### src/rtl/uart_rx_bcd.sv
// UART 8N1 receiver feeding a two-digit BCD shift register from ASCII '0'..'9' bytes.
// Non-digit bytes and bad stop bits are flagged without disturbing the held digits.
module uart_rx_bcd #(
  parameter int CLKS_PER_BIT = 16
) (
  input  logic       clk,
  input  logic       rst,
  input  logic       rx_in,
  output logic [7:0] rx_data,
  output logic       rx_valid,
  output logic       frame_err,
  output logic       digit_err,
  output logic [3:0] bcd0,
  output logic [3:0] bcd1,
  output logic       bcd_valid,
  output logic       busy
);

  localparam int CW   = $clog2(CLKS_PER_BIT) + 1;
  localparam int HALF = CLKS_PER_BIT / 2;

  typedef enum logic [2:0] {
    IDLE      = 3'd0,
    START     = 3'd1,
    DATA      = 3'd2,
    STOP      = 3'd3,
    WAIT_HIGH = 3'd4
  } state_t;

  state_t          state, state_nx;
  logic [CW-1:0]   cnt, cnt_nx;
  logic [2:0]      bit_cnt, bit_nx;
  logic [7:0]      shift, shift_nx;
  logic [1:0]      sync;
  logic            rxs;
  logic            stop_ok, stop_bad;
  logic            is_digit;

  // Synchronizer presets to idle-high so reset release never looks like a start bit.
  always_ff @(posedge clk) begin
    if (rst) sync <= 2'b11;
    else     sync <= {sync[0], rx_in};
  end
  assign rxs = sync[1];

  always_ff @(posedge clk) begin
    if (rst) begin
      state   <= IDLE;
      cnt     <= '0;
      bit_cnt <= '0;
      shift   <= '0;
    end else begin
      state   <= state_nx;
      cnt     <= cnt_nx;
      bit_cnt <= bit_nx;
      shift   <= shift_nx;
    end
  end

  always_comb begin
    state_nx = state;
    cnt_nx   = cnt + CW'(1);
    bit_nx   = bit_cnt;
    shift_nx = shift;
    stop_ok  = 1'b0;
    stop_bad = 1'b0;
    case (state)
      IDLE: begin
        cnt_nx = '0;
        bit_nx = '0;
        if (!rxs) state_nx = START;
      end
      START: begin
        if (cnt == CW'(HALF - 1)) begin
          cnt_nx   = '0;
          state_nx = rxs ? IDLE : DATA;
        end
      end
      DATA: begin
        if (cnt == CW'(CLKS_PER_BIT - 1)) begin
          cnt_nx   = '0;
          shift_nx = {rxs, shift[7:1]};
          bit_nx   = bit_cnt + 3'd1;
          if (bit_cnt == 3'd7) state_nx = STOP;
        end
      end
      STOP: begin
        // Leave at mid-stop so a back-to-back start edge is still caught in IDLE.
        if (cnt == CW'(CLKS_PER_BIT - 1)) begin
          cnt_nx = '0;
          if (rxs) begin
            stop_ok  = 1'b1;
            state_nx = IDLE;
          end else begin
            stop_bad = 1'b1;
            state_nx = WAIT_HIGH;
          end
        end
      end
      WAIT_HIGH: begin
        cnt_nx = '0;
        if (rxs) state_nx = IDLE;
      end
      default: begin
        cnt_nx   = '0;
        state_nx = IDLE;
      end
    endcase
  end

  assign is_digit = (shift[7:4] == 4'h3) && (shift[3:0] <= 4'd9);
  assign busy     = (state != IDLE);

  always_ff @(posedge clk) begin
    if (rst) begin
      rx_data   <= '0;
      rx_valid  <= 1'b0;
      frame_err <= 1'b0;
      digit_err <= 1'b0;
      bcd_valid <= 1'b0;
      bcd0      <= '0;
      bcd1      <= '0;
    end else begin
      rx_valid  <= stop_ok;
      frame_err <= stop_bad;
      bcd_valid <= stop_ok && is_digit;
      digit_err <= stop_ok && !is_digit;
      if (stop_ok) begin
        rx_data <= shift;
        if (is_digit) begin
          bcd1 <= bcd0;
          bcd0 <= shift[3:0];
        end
      end
    end
  end

endmodule
### config.mk
export PLATFORM = ihp-sg13g2
export DESIGN_NAME = uart_rx_bcd
export DESIGN_NICKNAME = d
export VERILOG_FILES = /design/src/rtl/uart_rx_bcd.sv
export SDC_FILE = /design/constraint.sdc
export NUM_CORES = 1
export LEC_CHECK = 0
export BUFFER_PORTS_ARGS = -buffer_cell sg13g2_buf_2
export CAP_MARGIN = 20
export CORE_AREA = 18 18 107 93
export CTS_CLUSTER_DIAMETER = 120
export DETAILED_ROUTE_END_ITERATION = 6
export DIE_AREA = 0 0 125 111
export GPL_TIMING_DRIVEN = 0
export PLACE_DENSITY_LB_ADDON = 0.15
export SLEW_MARGIN = 20
export SYNTH_ARGS = -nofsm -noshare
export SYNTH_HDL_FRONTEND = slang
export SYNTH_SLANG_ARGS = --single-unit
### constraint.sdc
create_clock -name clk -period 1.6 [get_ports clk]
set_clock_uncertainty 0.2 [all_clocks]
set_input_delay 0 -clock clk [delete_from_list [all_inputs] [get_ports clk]]
set_output_delay 0 -clock clk [all_outputs]
set_load 0.05 [all_outputs]
==> Word level (Yosys, flattened, before mapping) <==
Index checks and enable logic that the tools add are counted.
{ "totals": {"reg_bits": 41, "latchBits": 0, "ram_bits": 0, "mem_bits_ro": 0, "in_bits": 3, "out_inout_bits": 21, "wordCells": 62, "mem_count": 0} }
{ "op_classes": {"addsub": 2, "n_mul": 0, "n_div": 0, "magnitude_cmp": 1, "n_eq_ne": 14, "n_shift": 0, "muxes": 18, "n_bitwise": 2, "reduce_logical": 13} }
{ "op_table": {"columns": ["operator", "count"], "rows": [
  ["$mux 3", 8],
  ["$pmux 3 s5", 1],
  ["$ne 2x2->1 const B", 6],
  ["$mux 5", 2],
  ["$pmux 5 s2", 1],
  ["$eq 3x2->1 const B", 2],
  ["$eq 3x3->1 const B", 2],
  ["$pmux 3 s2", 1],
  ["$reduce_and 2->1", 3],
  ["$reduce_and 6->1", 1],
  ["$add 5x1->5 const B", 1],
  ["$eq 5x3->1 const B", 1],
  ["$eq 5x4->1 const B", 1],
  ["$eq 4x2->1 const B", 1],
  ["$le 4x4->1 const B", 1],
  ["$mux 1", 4],
  ["$add 3x1->3 const B", 1],
  ["$eq 3x1->1 const B", 1],
  ["$logic_and 1x1->1", 3],
  ["$logic_not 3->1", 1],
  ["$reduce_bool 3->1", 1],
  ["$reduce_or 3->1", 1],
  ["$mux 2", 1],
  ["$not 1->1", 2],
  ["3 further kinds", 3]
]} }

==> Longest topological paths before layout <==
Gate-level depths: netlist of run 1.
{ "logic_depth": {"ltp_word": 4, "depth_mapped": 6, "depth_no_buf": 4} }

==> Worst setup path after synthesis of run 1 <==
OpenSTA, ideal clock, no wires.
{ "synth_timing": {"path_type": "reg2reg", "startpoint": "register cnt[0]", "endpoint": "register bcd0[0]", "setup_ns": 0.118, "arrival_time_ns": 0.968, "required_time_ns": 1.282, "path_slack_ns": 0.314, "stages_incl_launch_ff": 6, "path_buffers": 1, "synth_period_minus_slack_ns": 1.286, "cell_sequence": "dfrbpq_1 and4_2 and4_1 buf_8 nand2_2 mux2_1"} }
{ "synth_between": {"elab_chain_cells": 4} }
{ "synth_lines": {"columns": ["element", "line", "source"], "rows": [
  ["start, declared", "31", "logic [CW-1:0] cnt, cnt_nx;"],
  ["start signal, assigned", "54", "cnt <= cnt_nx;"],
  ["$eq 5x4->1", "89", "if (cnt == CW'(CLKS_PER_BIT - 1)) begin"],
  ["$mux 1", "89", null],
  ["$mux 1", "67", "case (state)"],
  ["$reduce_and 2->1 (no line)", null, null],
  ["end signal, assigned", "132", "bcd0 <= shift[3:0];"],
  ["end, declared", "13", "output logic [3:0] bcd0,"]
]} }
No other way between the ends.
A chain may end at the register's enable or synchronous reset.

==> Worst setup path after layout of run 1 <==
{ "layout_timing": {"startpoint": "register state[1]", "endpoint": "register bcd0[2]"} }
{ "layout_between": {"elab_chain_cells": 3} }
{ "layout_lines": {"columns": ["element", "line", "source"], "rows": [
  ["start, declared", "30", "state_t state, state_nx;"],
  ["start signal, assigned", "53", "state <= state_nx;"],
  ["$eq 3x2->1", "67", null],
  ["$mux 1", "67", null],
  ["$reduce_and 2->1 (no line)", null, null]
]} }
No other way between the ends.

==> metrics.md, run 1 <==
| Metric | Value |
|---|---|
| CTS Sinks | 41 |
| Final Hold Viols | 0 |
| CTS tree | done |
| Share of layout cells above drive strength 1 | 16.4% |
| Clock latency on the worst-skew pair | 230 ps |
| Remaining Overflow, GRT | 0 |
| TritonCTS Buffers | 9 |
| DRT iter0 DRCs | 73 |
| Crit-path slowest cell | dfrbpq_1 |
| Metal4 WL | 94 µm |
| WL Metal3 | 2520 µm |
| Max-slew headroom | 92.4% |
| Top Family by Delay on Critical Path | buffers and inverters |
| Core area | 6340 µm² |
| WS Path Type | reg2reg |
| Cell Area, Placed | 4100 µm² |
| Result of the run | completed |
| Post-route DRC violation count | 0 |
| Clk buf depth | 2 |
| Hold path startpoint | rx_in |
| First-pass GRT wire length | 9140 µm |
| Clock Tree Root | buf_4 |
| Final #Nets | 291 |
| Setup TNS | 0 ps |
| Yosys Warn Count | 1 |
| Cell area after layout | 4350 µm² |
| Post-synthesis sequential element count | 41 |
| Endpoint, Worst Hold | sync[0] |
| H-tree levels | 3 |
| Wire length on Metal2 | 2900 µm |
| Initial antenna violation count | 0 |
| Largest net degree at the start of global routing | 9 |
| Achievable clock frequency | 674 MHz |
| Synth Flop Type | dfrbpq_1 |
| Layout area overhead | 23.3% |
| Pins over their fanout limit | 0 |
| Die span in y | 111 µm |
| Routed wire length | 5510 µm |
| Fin crit period | 1480 ps |
| CP startpoint kind | flop |
| Vias in the first global route | 1560 |
| Worst reg-to-reg path cell count | 9 |
| Total power | 0.00188 W |
| Cell Area, Synth | 3530 µm² |
| Gr usage total | 6.02% |
| Largest cells by area after synthesis | dfrbpq_1 (57%), nand2_1 (8.0%), a21oi_1 (5.1%) |
| Yosys top cell area share | 56.9% |
| Reg clk slew, reported paths | 40 ps |
| Power density cells | 433 nW/µm² |
| R2r startpoint | state[1] |
| Antenna diodes | 0 |
| Worst Setup End Kind | flop |
| Slew Viols, Final | 0 |
| Initial Utilization | 55.7% |
| Period utilisation layout | 92.7% |
| N_taps | 0 |
| Avg Synthesized Cell Area | 17.7 µm² |
| Max Cap Viol | 0 |
| Part of the Yosys area used for sequential elements | 56.9% |
| CP Cell Sequence | buf_8, buf_2, nor2b_2, and4_1, buf_8, buf_2, nand2_2, buf_8, mux2_1 |
| Post-synth cell types | 31 |
| IO Pins | 24 |
| CP arrival | 1400 ps |
| Die span in x | 125 µm |
| GPL Wtd Cong | 0.455 |
| Buffers on Ports | 23 |
| 1st-pass router iterations | 4 |
| Final setup fails | 0 |
| Leakage | 141 nW |
| Worst-Margin Slew | 191 ps |
| FF-to-FF End | bcd0[2] |
| WHS Path Cells | 3 |
| CP max FO | 8 |
| Worst Path Required | 1510 ps |
| WL/cell | 18.8 µm |
| DR vias | 1514 |
| Number of vias per cell | 5.17 |
| Post-synth top area cell | dfrbpq_1 |
| Most frequent CP cell | buf_8 |
| Hold Crit Class | in2reg |
| Worst R2R Setup Slack | 120 ps |
| Cell Rows | 19 |
| Max IR drop VDD | 2.51 mV |
| Hpwl dp | 4180 µm |
| WP buf/inv | 5 |
| Post-Synthesis Cells | 200 |
| Unrepaired setup endpoints after global routing | no |
| Non-filler instance count after layout | 293 |
| Crit path largest cell delay | 190 ps |
| Die area | 13900 µm² |
| Antenna Violating Nets Remaining | 0 |
| Placed cells | 273 |
-- worst reg2reg max path, stage by stage, from the launching register on --
cell and delay [ps]:
dfrbpq_1 190, buf_8 70, buf_2 110, nor2b_2 130, and4_1 180, buf_8 80, buf_2 110, nand2_2 60
buf_8 100, mux2_1 140
-- area by class of cell --
| type | count | area (µm²) |
|---|---|---|
| fillers | 326 | 1990 |
| inverters | 9 | 49.0 |
| repair buffers | 37 | 352 |
| multi-input cells | 138 | 1350 |
| flip-flops and latches | 41 | 2010 |
| plain buffers | 11 | 131 |
| clock inverters | 7 | 38.1 |
| clock buffers | 9 | 131 |
| tie cells | 41 | 298 |
-- state kept, by name, indices dropped and copies added (netlist names) --
name,flops
bcd0,4
bcd1,4
bcd_valid,1
bit_cnt,3
cnt,5
digit_err,1
frame_err,1
rx_data,8
rx_valid,1
shift,8
state,3
sync,2
-- cell usage in the layout (no fill, tap or decap) --
cell / instances
nand3_1: 3
and3_1: 2
nor2b_1: 14
a22oi_1: 1
mux2_1: 8
nand2_1: 39
xor2_1: 1
nor2_1: 9
nand4_1: 3
buf_8: 4
buf_2: 28
o21ai_1: 6
dfrbpq_1: 41
nand2_2: 1
and4_2: 2
dlygate4sd3_1: 2
nor2b_2: 2
nor4_1: 1
or4_1: 1
xnor2_1: 1
buf_4: 9
a21oi_1: 20
nor4_2: 2
or3_1: 2
or2_1: 4
a221oi_1: 2
and4_1: 1
nand2b_1: 3
nor3_1: 9
inv_1: 16
nand3b_1: 1
buf_1: 14
tiehi: 41
-- layer usage --
metal | vias to the layer above | GRT usage (%) | part of all wire, %
Metal1 | 844 | - | -
Metal4 | 0 | 0 | 1.7
Metal2 | 647 | 15.3 | 53
Metal5 | - | 0 | 0
Metal3 | 23 | 9.49 | 46
-- timing repair --
item                                   CTS  global route
endpoints found under the hold margin   12             0
gates resized for setup                  1             4
setup endpoints to repair                8            17
setup buffers                            2             0
hold buffers                             2             0
pin swaps                                1             0
-- power breakdown --
group          total (W)  internal (W)  switching (W)
Clock           0.000456      0.000219       0.000236
Combinational  0.0000437     0.0000124      0.0000313
Sequential       0.00139       0.00138     0.00000272
Total            0.00188       0.00161       0.000270
-- worst max path at each step --
| stage | start | to | cells after the start |
|---|---|---|---|
| global route | state[2] | bit_cnt[0] | 7 |
| CTS | state[1] | bcd0[3] | 9 |
| detailed placement | state[1] | bcd0[3] | 8 |
| finish | state[1] | bcd0[2] | 9 |
| floorplan | cnt[0] | bcd0[0] | 5 |
| global placement | cnt[0] | bcd0[2] | 5 |
-- synthesized netlist by cell type (3+ instances only) --
cell type / instances
a21oi_1: 20
buf_1: 7
buf_8: 3
dfrbpq_1: 41
inv_1: 9
mux2_1: 8
nand2_1: 39
nand2b_1: 3
nand3_1: 3
nand4_1: 3
nor2_1: 9
nor2b_1: 14
nor3_1: 9
o21ai_1: 6
or2_1: 4
-- cells by family after synthesis --
kind of cell / Yosys count / share of synthesized area (%)
muxes: 8 / 4.11
other: 1 / 0.206
buffers and inverters: 20 / 5.09
and+or+nand+nor: 99 / 25.1
DFF: 41 / 56.9
xor gates and xnor gates: 2 / 0.822
AOI/OAI and AO/OA: 29 / 7.81
-- through the flow --
step	util, %	setup slack (ps)	hold WS [ps]
2_1_floorplan	-	314	-94.8
3_3_place_gp	63.5	202	-34.4
3_5_place_dp	64.7	-106	-34.9
4_1_cts	68.4	50.1	83.7
5_1_grt	68.6	20.8	84.0
6_report	68.6	117	91.1
(Power assumes the default switching activity.)
==> run 2: changes to the inputs <==
Settings changed: REMOVE_ABC_BUFFERS set to 1.
==> metrics.md, run 2 (synthesis results as in run 1) <==
| Metric | Value |
|---|---|
| Result of the run | completed |
| Gr usage total | 6.06% (+0.037 points) |
| Worst-Margin Slew | 287 ps (+95.9 ps) |
| Dpl ws | 24.0 ps (+130 ps) |
| Final setup fails | 0 (unchanged) |
| Initial Utilization | 55.7% (unchanged) |
| CP arrival | 1400 ps (about the same) |
| FF/Latch Area | 2010 µm² (unchanged) |
| Vias in the first global route | 1544 (-1.0%) |
| Final #Nets | 283 (-2.7%) |
| Die span in x | 125 µm (unchanged) |
| Placed cells | 266 (-2.6%) |
| Antenna diodes | 0 (unchanged) |
| Slew Viols, Final | 0 (unchanged) |
| DRT iter0 DRCs | 71 (-2.7%) |
| Post-route DRC violation count | 0 (unchanged) |
| Layout fillers | 327 (+0.31%) |
| Worst reg-to-reg path cell count | 6 (-3) |
| GPL Wtd Cong | 0.466 (+2.5%) |
| N_taps | 0 (unchanged) |
| WP buf/inv | 2 (-3) |
| WHS Path Cells | 1 (-2) |
| Core area | 6340 µm² (unchanged) |
| R2r startpoint | state[0] |
| Final Hold Viols | 0 (unchanged) |
| WS Path Type | reg2reg |
| Leakage | 148 nW (+4.7%) |
| CTS tree | done |
| Multi-input gate area | 1340 µm² (-0.81%) |
| Worst R2R Setup Slack | 100 ps (-20 ps) |
| Power density cells | 447 nW/µm² (+3.3%) |
| Max Cap Viol | 0 (unchanged) |
| Clk buf depth | 2 (unchanged) |
| Worst Path Required | 1490 ps (-20 ps) |
| Cell Rows | 19 (unchanged) |
| Period utilisation layout | 93.9% (+1.2 points) |
| Most frequent CP cell | buf_1 |
| Fin crit period | 1500 ps (+19.4 ps) |
| Clock Tree Root | buf_4 |
| Non-filler instance count after layout | 285 (-2.7%) |
| 1st-pass router iterations | 4 (unchanged) |
| Max IR drop VDD | 5.22 mV (+110%) |
| Worst Setup End Kind | flop |
| H-tree levels | 3 (unchanged) |
| WL/cell | 19.8 µm (+5.1%) |
| Crit-path slowest cell | and4_2 |
| Most frequent cells in the layout | dfrbpq_1 (41), tiehi (41), nand2_1 (39) |
| First-pass GRT wire length | 9250 µm (+1.3%) |
| Hold Crit Class | reg2reg |
| FF-to-FF End | rx_data[4] |
| Remaining Overflow, GRT | 0 (unchanged) |
| Top Family by Delay on Critical Path | simple AND/OR/NAND/NOR gates |
| CP startpoint kind | flop |
| Unrepaired setup endpoints after global routing | no |
| DR vias | 1529 (+0.99%) |
| Crit path largest cell delay | 240 ps (+50 ps) |
| Clock latency on the worst-skew pair | 230 ps (about the same) |
| Reg clk slew, reported paths | 40 ps (about the same) |
| Largest net degree at the start of global routing | 9 (unchanged) |
| Hpwl dp | 4220 µm (+0.83%) |
| Pins over their fanout limit | 0 (unchanged) |
| Die area | 13900 µm² (unchanged) |
| Share of layout cells above drive strength 1 | 14.0% (-2.3 points) |
| Initial antenna violation count | 0 (unchanged) |
| CP max FO | 8 (unchanged) |
| Achievable clock frequency | 666 MHz (-1.3%) |
| CTS Sinks | 41 (unchanged) |
| CP Cell Sequence | buf_1, and4_2, and4_1, buf_1, nand2_1, a21oi_1 |
| Die span in y | 111 µm (unchanged) |
| IO Pins | 24 (unchanged) |
| TritonCTS Buffers | 9 (unchanged) |
| Max-slew headroom | 88.6% (-3.8 points) |
| Largest regs | rx_data: 8 flops, shift: 8 flops, cnt: 5 flops |
| Final WS setup | 97.8 ps (-19.4 ps) |
| Buffers on Ports | 23 (unchanged) |
| Endpoint, Worst Hold | sync[1] |
| Routed wire length | 5630 µm (+2.2%) |
| Hold path startpoint | sync[0] |
| Number of vias per cell | 5.36 (+3.8%) |
| Layout area overhead | 19.5% |
| Antenna Violating Nets Remaining | 0 (unchanged) |
run 2: power breakdown:
part / internal [W] / switching [W]
sequential: 0.00138 / 0.00000233
combinational: 0.0000120 / 0.0000310
clock: 0.000220 / 0.000238
total: 0.00161 / 0.000272
run 2: worst reg2reg max path, stage by stage (launching register included):
cell and delay, ps:
dfrbpq_1 190, buf_1 170, and4_2 240, and4_1 210, buf_1 180, nand2_1 100
a21oi_1 90
run 2: how the worst max path moves through the flow:
stage | start | to | slack [ps] | cells after the start
3_3_place_gp | state[0] | bcd1[1] | -10 | 4
6_report | state[0] | rx_data[4] | 100 | 6
3_5_place_dp | state[0] | rx_data[4] | 20 | 5
5_1_grt | state[0] | rx_data[7] | 8 | 6
2_1_floorplan | state[0] | bcd0[0] | 210 | 4
4_1_cts | state[0] | rx_data[4] | 4 | 5
run 2: per-stage QoR:
step	power, W	TNS [ps]	hold slack (ps)	area, µm²	utilization (%)
6_report	0.00189	0	86.0	4220	66.5
5_1_grt	0.00195	0	94.6	4220	66.5
4_1_cts	0.00190	0	87.8	4200	66.2
3_5_place_dp	0.00144	0	-27.6	4000	63.1
3_3_place_gp	0.00144	-69.6	-31.2	3900	61.5
2_1_floorplan	0.00142	0	-147	3690	-
run 2: repair_timing:
item                                   4_1_cts  5_1_grt
setup buffers                                0        1
endpoints found under the hold margin        2        0
resized for setup                            0        1
hold buffers                                 2        0
setup endpoints to repair                    0        9
run 2: metal layers:
metal / up-vias / routed length (µm) / track usage, %
Metal2: 665 / 2980 / 15.3
Metal5: - / 0 / 0
Metal1: 826 / - / -
Metal4: 0 / 164 / 0
Metal3: 38 / 2490 / 9.67
run 2: area by class of cell:
cell class | instances | area share, %
flip-flops and latches | 41 | 47.6
multi-input cells | 138 | 31.7
repair buffers | 40 | 8.52
tie cells | 41 | 7.05
clock buffers | 9 | 3.10
inverters | 9 | 1.16
clock inverters | 7 | 0.903
